===== config.mk =====
export PLATFORM = asap7
export DESIGN_NAME = dmem_access_unit_flat
export DESIGN_NICKNAME = d
export VERILOG_FILES = /design/src/rtl/dmem_access_unit_if.sv /design/src/rtl/dmem_access_unit.sv /design/src/flat_wrapper.sv
export SDC_FILE = /design/constraint.sdc
export NUM_CORES = 1
export LEC_CHECK = 0
export BUFFER_PORTS_ARGS = -buffer_cell BUFx2_ASAP7_75t_R
export CORE_ASPECT_RATIO = 1.2
export CORE_MARGIN = 1
export CORE_UTILIZATION = 51
export CORNER = TC
export CTS_CLUSTER_SIZE = 14
export DETAILED_ROUTE_END_ITERATION = 16
export MAX_ROUTING_LAYER = M5
export PLACE_DENSITY = 0.83
export SLEW_MARGIN = 20
export SYNTH_ARGS = -nofsm -noshare
export SYNTH_HDL_FRONTEND = slang
export SYNTH_SLANG_ARGS = --single-unit
export TNS_END_PERCENT = 1

===== constraint.sdc =====
# times in ps, capacitances in fF
create_clock -name clk -period 330 [get_ports clk]
set_clock_uncertainty 5 [all_clocks]
set_input_delay 33 -clock clk [delete_from_list [all_inputs] [get_ports clk]]
set_output_delay 33 -clock clk [all_outputs]
set_load 2 [all_outputs]

===== src/rtl/dmem_access_unit_if.sv =====
// Data-memory bus between the access unit (master) and memory (slave).
// Request fields are valid while req is high; rdata is valid with ack.
interface dmem_access_unit_if;
   logic        req;
   logic        we;
   logic [31:0] addr;
   logic [3:0]  wea;
   logic [31:0] wdata;
   logic        ack;
   logic [31:0] rdata;

   modport master (
      output req, we, addr, wea, wdata,
      input  ack, rdata
   );

   modport slave (
      input  req, we, addr, wea, wdata,
      output ack, rdata
   );
endinterface


===== src/rtl/dmem_access_unit.sv =====
// Load/store bus master for the MEM stage: issues one bus transfer per
// access, stalls the pipeline until ack, and reports misalign/timeout faults.
module dmem_access_unit #(
   parameter int unsigned TIMEOUT_CYCLES = 64,
   parameter int unsigned CNT_W          = 7,
   parameter logic [1:0]  DM_BYTE        = 2'b00,
   parameter logic [1:0]  DM_HALFWORD    = 2'b01,
   parameter logic [1:0]  DM_WORD        = 2'b10
) (
   input  logic        clk,
   input  logic        rstn,
   input  logic        acc_valid,
   input  logic        acc_we,
   input  logic [1:0]  acc_width,
   input  logic [31:0] acc_addr,
   input  logic [31:0] acc_wdata,
   input  logic        flush,
   dmem_access_unit_if.master bus,
   output logic [31:0] Data_in,
   output logic        mem_stall,
   output logic        acc_err,
   output logic [1:0]  err_cause
);

   typedef enum logic [1:0] {
      IDLE,
      REQ,
      DONE
   } state_t;

   localparam logic [CNT_W-1:0] CNT_LAST = CNT_W'(TIMEOUT_CYCLES - 1);

   state_t           state;
   state_t           state_n;
   logic [CNT_W-1:0] cnt;
   logic             squash;
   logic             is_byte;
   logic             is_half;
   logic             misal;
   logic [3:0]       mask;
   logic [3:0]       wea_c;
   logic [31:0]      wdata_c;
   logic             start;
   logic             timeout;
   logic             finish;
   logic             squash_c;

   // Any width code other than byte/halfword is handled as a word.
   assign is_byte = (acc_width == DM_BYTE);
   assign is_half = (acc_width == DM_HALFWORD);
   assign misal   = (is_half & acc_addr[0]) |
                    (~is_byte & ~is_half & (acc_addr[1:0] != 2'b00));

   always_comb begin
      mask = 4'b1111;
      unique case (1'b1)
         is_byte: mask = 4'b0001 << acc_addr[1:0];
         is_half: mask = 4'b0011 << acc_addr[1:0];
         default: mask = 4'b1111;
      endcase
   end

   assign wea_c    = acc_we ? mask : 4'b0000;
   assign wdata_c  = acc_wdata << {acc_addr[1:0], 3'b000};
   assign start    = acc_valid & ~flush;
   assign timeout  = (cnt == CNT_LAST);
   assign finish   = bus.ack | timeout;
   assign squash_c = squash | flush;
   assign acc_err  = (state == DONE) & (err_cause != 2'b00);

   always_ff @(posedge clk) begin
      if (!rstn) state <= IDLE;
      else       state <= state_n;
   end

   always_comb begin
      state_n   = state;
      mem_stall = 1'b0;
      unique case (state)
         IDLE: begin
            mem_stall = start;
            if (start) state_n = misal ? DONE : REQ;
         end
         REQ: begin
            mem_stall = 1'b1;
            if (finish) state_n = squash_c ? IDLE : DONE;
         end
         DONE: begin
            state_n = IDLE;
         end
         default: state_n = IDLE;
      endcase
   end

   always_ff @(posedge clk) begin
      if (!rstn) begin
         bus.req   <= 1'b0;
         bus.we    <= 1'b0;
         bus.addr  <= 32'h0;
         bus.wea   <= 4'b0000;
         bus.wdata <= 32'h0;
         Data_in   <= 32'h0;
         cnt       <= '0;
         squash    <= 1'b0;
         err_cause <= 2'b00;
      end else begin
         unique case (state)
            IDLE: begin
               if (start && misal) begin
                  err_cause <= 2'b01;
               end else if (start) begin
                  bus.req   <= 1'b1;
                  bus.we    <= acc_we;
                  bus.addr  <= {acc_addr[31:2], 2'b00};
                  bus.wea   <= wea_c;
                  bus.wdata <= wdata_c;
                  cnt       <= '0;
                  squash    <= 1'b0;
                  err_cause <= 2'b00;
               end
            end
            REQ: begin
               cnt <= cnt + 1'b1;
               if (flush) squash <= 1'b1;
               if (finish) begin
                  bus.req <= 1'b0;
                  bus.we  <= 1'b0;
                  bus.wea <= 4'b0000;
               end
               // A squashed transfer still runs to completion but leaves
               // no architectural trace.
               if (finish && !squash_c) begin
                  if (bus.ack) begin
                     if (!bus.we) Data_in <= bus.rdata;
                  end else begin
                     Data_in   <= 32'h0;
                     err_cause <= 2'b10;
                  end
               end
            end
            DONE: begin
               err_cause <= 2'b00;
            end
            default: ;
         endcase
      end
   end

endmodule

===== src/flat_wrapper.sv =====
// flat-port wrapper written by rule: the top's interface ports become plain ports
module dmem_access_unit_flat 
#(
   parameter int unsigned TIMEOUT_CYCLES = 64,
   parameter int unsigned CNT_W          = 7,
   parameter logic [1:0]  DM_BYTE        = 2'b00,
   parameter logic [1:0]  DM_HALFWORD    = 2'b01,
   parameter logic [1:0]  DM_WORD        = 2'b10
)
  (clk, rstn, acc_valid, acc_we, acc_width, acc_addr, acc_wdata, flush, Data_in, mem_stall, acc_err, err_cause, bus_req, bus_we, bus_addr, bus_wea, bus_wdata, bus_ack, bus_rdata);
  dmem_access_unit_if bus_i ();
  input  logic clk;
  input  logic rstn;
  input  logic acc_valid;
  input  logic acc_we;
  input  logic [1:0] acc_width;
  input  logic [31:0] acc_addr;
  input  logic [31:0] acc_wdata;
  input  logic flush;
  output logic [31:0] Data_in;
  output logic mem_stall;
  output logic acc_err;
  output logic [1:0] err_cause;
  output wire logic [$bits(bus_i.req)-1:0] bus_req;
  output wire logic [$bits(bus_i.we)-1:0] bus_we;
  output wire logic [$bits(bus_i.addr)-1:0] bus_addr;
  output wire logic [$bits(bus_i.wea)-1:0] bus_wea;
  output wire logic [$bits(bus_i.wdata)-1:0] bus_wdata;
  input wire logic [$bits(bus_i.ack)-1:0] bus_ack;
  input wire logic [$bits(bus_i.rdata)-1:0] bus_rdata;
  assign bus_req = bus_i.req;
  assign bus_we = bus_i.we;
  assign bus_addr = bus_i.addr;
  assign bus_wea = bus_i.wea;
  assign bus_wdata = bus_i.wdata;
  assign bus_i.ack = bus_ack;
  assign bus_i.rdata = bus_rdata;
  dmem_access_unit #(.TIMEOUT_CYCLES(TIMEOUT_CYCLES), .CNT_W(CNT_W), .DM_BYTE(DM_BYTE), .DM_HALFWORD(DM_HALFWORD), .DM_WORD(DM_WORD)) u_core (.clk(clk), .rstn(rstn), .acc_valid(acc_valid), .acc_we(acc_we), .acc_width(acc_width), .acc_addr(acc_addr), .acc_wdata(acc_wdata), .flush(flush), .bus(bus_i), .Data_in(Data_in), .mem_stall(mem_stall), .acc_err(acc_err), .err_cause(err_cause));
endmodule

======== Word-level counts from Yosys, hierarchy flattened ========
Index checks and enable logic that the tools add are counted.
Widths: inputs -> output; s select.
operators by class
  $add $sub $neg .......................... 1
  eq/ne operators ......................... 12
  shift-type cells ........................ 3
  mux-type cells .......................... 33
  bitwise gates (word level) .............. 12
  reduce and logical (&&, ||, !) cells .... 16
operators by type and width
  cell                 number
  $mux 32              2
  $shl 32x5->32        1
  $mux 2               8
  $mux 4               4
  $pmux 4 s2           2
  $mux 7               2
  $pmux 7 s2           1
  $reduce_and 4->1     3
  $reduce_and 3->1     3
  $mux 1               8
  $ne 2x2->1 const B   4
  $pmux 1 s2           4
  $add 7x1->7 const B  1
  $eq 7x6->1 const B   1
  $ne 2x1->1 const B   3
  $pmux 2 s3           1
  $reduce_bool 2->1    3
  $and 1x1->1          5
  $eq 2x1->1 const B   2
  $logic_not 2->1      2
  $not 1->1            4
  $pmux 2 s2           1
  $shl 1x2->4 const A  1
  $shl 2x2->4 const A  1
  other kinds (7)      10
word-level totals
  register bits after elaboration ......... 112
  output and inout port bits .............. 106

======== Logic depth before layout (Yosys ltp) ========
Gate-level depths: netlist of run 1.
  depth in word-level cells ............... 8
  depth in mapped cells ................... 8
  mapped depth without buffers ............ 5

======== Worst setup path before layout of run 1 ========
OpenSTA, ideal clock, no wires.
  path kind ............................... register -> register
  from .................................... register u_core.cnt[0]
  to ...................................... register u_core.err_cause[0]
  library setup time ...................... 17.9 ps
  arrival time ............................ 255.1 ps
  path slack .............................. 52.1 ps
  cell stages (with the launch flop) ...... 6
  period minus slack after synthesis ...... 277.9 ps
  cell sequence ........................... DFFHQNx1 OR5x1 OA31x2 AOI221x1 AND5x1 OA21x2
between the ends
  longest elaborated chain between the ends .. 5
ends and longest elaborated chain
  element                            line                     source
  start: declaration                 dmem_access_unit.sv:35   logic [CNT_W-1:0] cnt;
  start signal: assignment           dmem_access_unit.sv:123  cnt <= cnt + 1'b1;
  $eq 7x6->1                         dmem_access_unit.sv:66   assign timeout = (cnt == CNT_LAST);
  $or 1x1->1                         dmem_access_unit.sv:67   assign finish = bus.ack | timeout;
  $logic_and 1x1->1                  dmem_access_unit.sv:132  if (finish && !squash_c) begin
  $ne 2x1->1 (no source line)        -
  $reduce_and 4->1 (no source line)  -
  end signal: assignment             dmem_access_unit.sv:105  err_cause <= 2'b00;
  end signal: assignment             dmem_access_unit.sv:137  err_cause <= 2'b10;
  end signal: assignment             dmem_access_unit.sv:142  err_cause <= 2'b00;
  end: declaration                   dmem_access_unit.sv:22   output logic [1:0] err_cause
Every way passes these cells.
A chain may end at the register's enable or synchronous reset.

======== Worst setup path in the final report of run 1 ========
  from .................................... register u_core.state[0]
  to ...................................... register, netlist name u_core.bus.wdata[16]
between the ends
  longest elaborated chain between the ends .. 2
ends and longest elaborated chain
  element                            line                     source
  start: declaration                 dmem_access_unit.sv:33   state_t state;
  start signal: assignment           dmem_access_unit.sv:73   else state <= state_n;
  $logic_not 2->1                    dmem_access_unit.sv:107  unique case (state)
  $reduce_and 3->1 (no source line)  -
Every way passes these cells.

==> results of run 1 <==
-- layout make-up --
cell class | count | area (um2) | area share
tie cells | 2 | 0.08748 | 0.0008918
well taps | 94 | 2.741 | 0.02794
repair buffers | 347 | 25.66 | 0.2616
inverters | 115 | 5.030 | 0.05128
clock buffers | 10 | 1.356 | 0.01382
clock inverters | 6 | 0.8019 | 0.008175
multi-input cells | 281 | 29.76 | 0.3034
flip-flops and latches | 112 | 32.66 | 0.3329
-- power by group --
| group | leakage, uW | internal (uW) | switching [uW] |
|---|---|---|---|
| Combinational | 0.0640 | 90.5 | 79.9 |
| Sequential | 0.0247 | 420 | 5.41 |
| Clock | 0.00250 | 91.1 | 144 |
-- metrics by stage --
step	utilization	std cells	hold WS [ps]
3_5_place_dp	0.6388	824	47.28
2_1_floorplan	-	552	34.97
3_3_place_gp	0.6388	824	47.87
5_1_grt	0.7230	967	0.2300
6_report	0.7230	967	2.305
4_1_cts	0.7203	962	0.004233
-- sequential cells by signal, indices dropped and copies added (netlist names) --
name,cells
u_core.bus.wea,4
u_core.bus.we,1
u_core.Data_in,32
u_core.squash,1
u_core.state,2
u_core.cnt,7
u_core.bus.addr,30
u_core.err_cause,2
u_core.bus.req,1
u_core.bus.wdata,32
-- metal layers --
metal / vias to the layer above / track usage / wire (um)
M1: 2522 / - / -
M4: 122 / 0.04396 / 235
M6: 0 / - / 0
M2: 3276 / 0.2495 / 630
M5: 0 / 0.04385 / 103
M3: 533 / 0.2580 / 987
M7: - / - / 0
-- worst paths after layout --
kind	end	slack, ps	cells past startpoint
worst max-delay path	u_core.bus.wdata[16]$_SDFFE_PN0P_	27	6
worst min-delay path	u_core.bus.wdata[10]$_SDFFE_PN0P_	2	4
worst max register to register	u_core.bus.wdata[16]$_SDFFE_PN0P_	27	6
worst min register to register	u_core.bus.wdata[13]$_SDFFE_PN0P_	48	1
-- worst min-delay path, delay by kind of cell --
family / cells / cell delay [ps]
compound gates: 2 / 24
buf+inv: 2 / 36
-- kinds of logic (layout without fill, tap and decap cells) --
family                 count (synthesis)  in the layout  share of synthesized area
buffers and inverters                157            478                     0.1162
XOR/XNOR                               1              1                   0.002269
flip-flops                           112            112                     0.4621
other                                  1              2                  0.0006189
AO/OA/AOI/OAI                        208            208                     0.3270
AND/OR/NAND/NOR                       72             72                    0.09181
-- cells in the mapped netlist (9+ instances only) --
library cell  number  area share
OA21x2            14       0.020
OA211x2           55       0.091
DFFHQNx1         112        0.46
AND2x2            29       0.036
INVx1            115       0.071
OR2x2             18       0.022
AO32x1            36       0.059
BUFx2             38       0.039
AO21x1            60       0.074
AOI21x1            9       0.015
==> impl_metrics.tcl, run 1 <==
set metrics [dict create \
    die_w_um 12.75 \
    wl_per_cell_um 2.023 \
    drcViolationCount 0 \
    setup_viol 0 \
    final_antenna_net_count 0 \
    path_clk_slew_ps 34 \
    slew_headroom 0.6293 \
    finalWirelength_um 1956 \
    drive_gt1_frac 0.5521 \
    worst-path-buf-inv 1 \
    numCtsBuffers 9 \
    grt-ovfl-total 0 \
    synthCells 551 \
    rsz0062_at_grt "no" \
    postCtsHoldBufs 122 \
    diodes 0 \
    max_freq_ghz 3.295 \
    clock-sinks 112 \
    crit_path_max_fanout 27 \
    route.vias.total 6453 \
    cpPeakStageDelay_ps 76 \
    critical_path.startpoint "u_core.state[0]$_SDFFE_PN0P_" \
    peakVddDrop_mv 4.677 \
    clk_latency_ps 67 \
    slew_viol_final 0 \
    crit_chain "AND2x2, AND3x1, NAND2x1, BUFx6f, AO221x1, OA211x2" \
    cts-resized-gates 0 \
    stdcell_area_um2 98.09 \
    routed_via_density 6.673 \
    drt-initial-drc-count 176 \
    status "complete, no violations" \
    fillers 619 \
    avgSynthCellArea_um2 0.1283 \
    path_class "reg -> reg" \
    worstHoldStart "acc_wdata[10]" \
    portBuffers 207 \
    rows 47 \
    pre_cts_ws_ps 33.91 \
    cap_violations 0 \
    cellLeakagePower_uw 0.09120 \
    setup_tns_ps 0 \
    grt_pass1_vias 6268 \
    ios 210 \
    hold_viol 0 \
    nNetsFinal 972 \
    tightest_slew_ps 118.6 \
    area_growth_pct 38.81 \
    synthesis.area_um2 70.67 \
    cts_tree "built" \
    crit_arrival_ps 365 \
    min_period_over_period 0.9196 \
    yosysWarnings 1 \
    ys_seq_area_frac 0.4621 \
    die_y_um 14.89 \
    final_cell_mix "BUFx2, INVx1, DFFHQNx1" \
    htree_levels 3 \
    cp_top_family "simple AND/OR/NAND/NOR gates" \
    critPathCaptureType "register" \
    p_per_area_mw_per_mm2 8473 \
    yosys_register_bits 112 \
    hpwl_um 1317 \
    finalPower_uw 831.2 \
    start_util 0.5208 \
    cp-start-kind "register" \
    grt_max_degree 56 \
    hold_class "in -> reg" \
    grt_pass1_wl_um 3043 \
    final_common_cell "BUFx2" \
    synthArstFlopShare 0 \
    fin_crit_ps 303.5 \
    cp_slowest_cell "DFFHQNx1" \
    placed_area_um2 86.68 \
    dieArea_um2 189.8 \
    root_buffer "BUFx4" \
    r2r_start "u_core.state[0]$_SDFFE_PN0P_" \
    post_synth_num_cell_types 31 \
    cts_setup_buffers 0 \
    setup_ws_ps 26.53 \
    dr.pass1.iters 4 \
    ys.flop_type "DFFHQNx1" \
    clk_path_buf_depth 2 \
    place_congestion 0.6280 \
    coreArea_um2 135.7 \
    grt_usage 0.1593 \
    crit_required_ps 391 \
]
(Power assumes the default switching activity.)
==> run 2: changes to the inputs <==
- CTS_BUF_LIST: default -> BUFx16f_ASAP7_75t_R
==> impl_metrics.tcl, run 2 (synthesis results as in run 1) <==
set metrics [dict create \
    crit_arrival_ps 338 \
    cellLeakagePower_uw 0.08641 \
    routed_via_density 6.794 \
    final_cell_mix "BUFx2, INVx1, DFFHQNx1" \
    coreArea_um2 135.7 \
    numCtsBuffers 9 \
    grt_max_degree 56 \
    route.vias.total 5761 \
    drcViolationCount 0 \
    cp-start-kind "register" \
    fillers 670 \
    hold_class "in -> reg" \
    wl_m2_um 604 \
    slew_headroom 0.6330 \
    rsz0062_at_grt "no" \
    critPathCaptureType "register" \
    p_per_area_mw_per_mm2 10510 \
    clk_path_buf_depth 2 \
    dr.pass1.iters 4 \
    hpwl_um 1317 \
    final_antenna_net_count 0 \
    place_congestion 0.6280 \
    crit_path_max_fanout 27 \
    finalWirelength_um 1705 \
    die_y_um 14.89 \
    finalNonFillerCells 848 \
    path_clk_slew_ps 15 \
    dieArea_um2 189.8 \
    max_freq_ghz 3.323 \
    peakVddDrop_mv 5.832 \
    setup_tns_ps 0 \
    tightest_slew_ps 117.4 \
    nNetsFinal 853 \
    final_common_cell "BUFx2" \
    grt_usage 0.1392 \
    clk_latency_ps 49 \
    root_buffer "BUFx16f" \
    htree_levels 3 \
    area_growth_pct 29.15 \
    status "complete, no violations" \
    grt_pass1_vias 5410 \
    clock-sinks 112 \
    cap_violations 0 \
    grt_pass1_wl_um 2668 \
    diodes 0 \
    slew_viol_final 0 \
    cts_tree "built" \
    portBuffers 207 \
    dp.cells 824 \
    rows 47 \
    setup_viol 0 \
    cts-resized-gates 0 \
    start_util 0.5208 \
    fin_crit_ps 300.9 \
    path_class "reg -> reg" \
    top_regs "u_core.Data_in (32), u_core.bus.wdata (32), u_core.bus.addr (30)" \
    crit_required_ps 367 \
    min_period_over_period 0.9119 \
    routed-wl-m3_um 797 \
    ios 210 \
    grt-ovfl-total 0 \
    drt-initial-drc-count 174 \
    wl_m4_um 202 \
    drive_gt1_frac 0.4814 \
    die_w_um 12.75 \
    wl_per_cell_um 2.011 \
    hold_viol 0 \
]
run 2: cell types whose count changed in the layout (fill, tap and decap cells not counted):
cell,delta
BUFx4,-9
BUFx24,-1
BUFx2,-119
BUFx16f,+10
run 2: cell type report:
| cell class | count | area [um2] | share of cell area |
|---|---|---|---|
| multi-input cells | 281 | 29.76 | 0.3260 |
| repair buffers | 228 | 16.99 | 0.1861 |
| well taps | 94 | 2.741 | 0.03003 |
| tie cells | 2 | 0.08748 | 0.0009585 |
| clock inverters | 6 | 0.8019 | 0.008786 |
| clock buffers | 10 | 3.208 | 0.03514 |
| inverters | 115 | 5.030 | 0.05511 |
| flip-flops and latches | 112 | 32.66 | 0.3578 |
run 2: stage by stage:
| step | cell area, um2 | setup slack [ps] | power [uW] | hold slack (ps) | util |
|---|---|---|---|---|---|
| 2_1_floorplan | 70.71 | 52.08 | 539.6 | 34.97 | - |
| 3_3_place_gp | 86.68 | 42.75 | 583.6 | 47.87 | 0.6388 |
| 3_5_place_dp | 86.68 | 33.91 | 585.7 | 47.28 | 0.6388 |
| 4_1_cts | 91.20 | 32.02 | 961.9 | 0.3260 | 0.6721 |
| 5_1_grt | 91.27 | 18.46 | 980.7 | 0.2252 | 0.6727 |
| 6_report | 91.27 | 29.09 | 959.7 | 1.982 | 0.6727 |
run 2: final timing paths:
path | startpoint | endpoint | slack [ps] | depth (start not counted)
worst max register to register | u_core.state[0]$_SDFFE_PN0P_ | u_core.bus.wdata[18]$_SDFFE_PN0P_ | 29 | 6
worst max-delay path | u_core.state[0]$_SDFFE_PN0P_ | u_core.bus.wdata[18]$_SDFFE_PN0P_ | 29 | 6
worst min-delay path | acc_wdata[6] | u_core.bus.wdata[6]$_SDFFE_PN0P_ | 2 | 2
worst min register to register | u_core.bus.wdata[13]$_SDFFE_PN0P_ | u_core.bus.wdata[13]$_SDFFE_PN0P_ | 48 | 1
run 2: per-layer routing:
metal	GRT usage	share of wire	up-vias
M2	0.2334	0.35	2944
M4	0.04312	0.12	108
M1	-	-	2284
M7	-	0	-
M5	0.04575	0.059	0
M6	-	0	0
M3	0.2041	0.47	425
run 2: timing repair:
action,in CTS,in global routing
hold endpoints to repair,7,1
hold buffers,7,1
endpoints found under the setup margin,0,0
setup buffers,0,0
run 2: where the power goes:
group | total [uW] | internal, uW | switching, uW
clock | 384 | 219 | 165
combinational | 144 | 72.6 | 71.8
sequential | 431 | 426 | 5.35
total | 960 | 718 | 242
run 2: critical path: stages (launching register included):
cell and delay [ps]:
DFFHQNx1 70, AND2x2 32, AND3x1 41, NAND2x1 34, BUFx6f 36, AO221x1 36
OA211x2 35
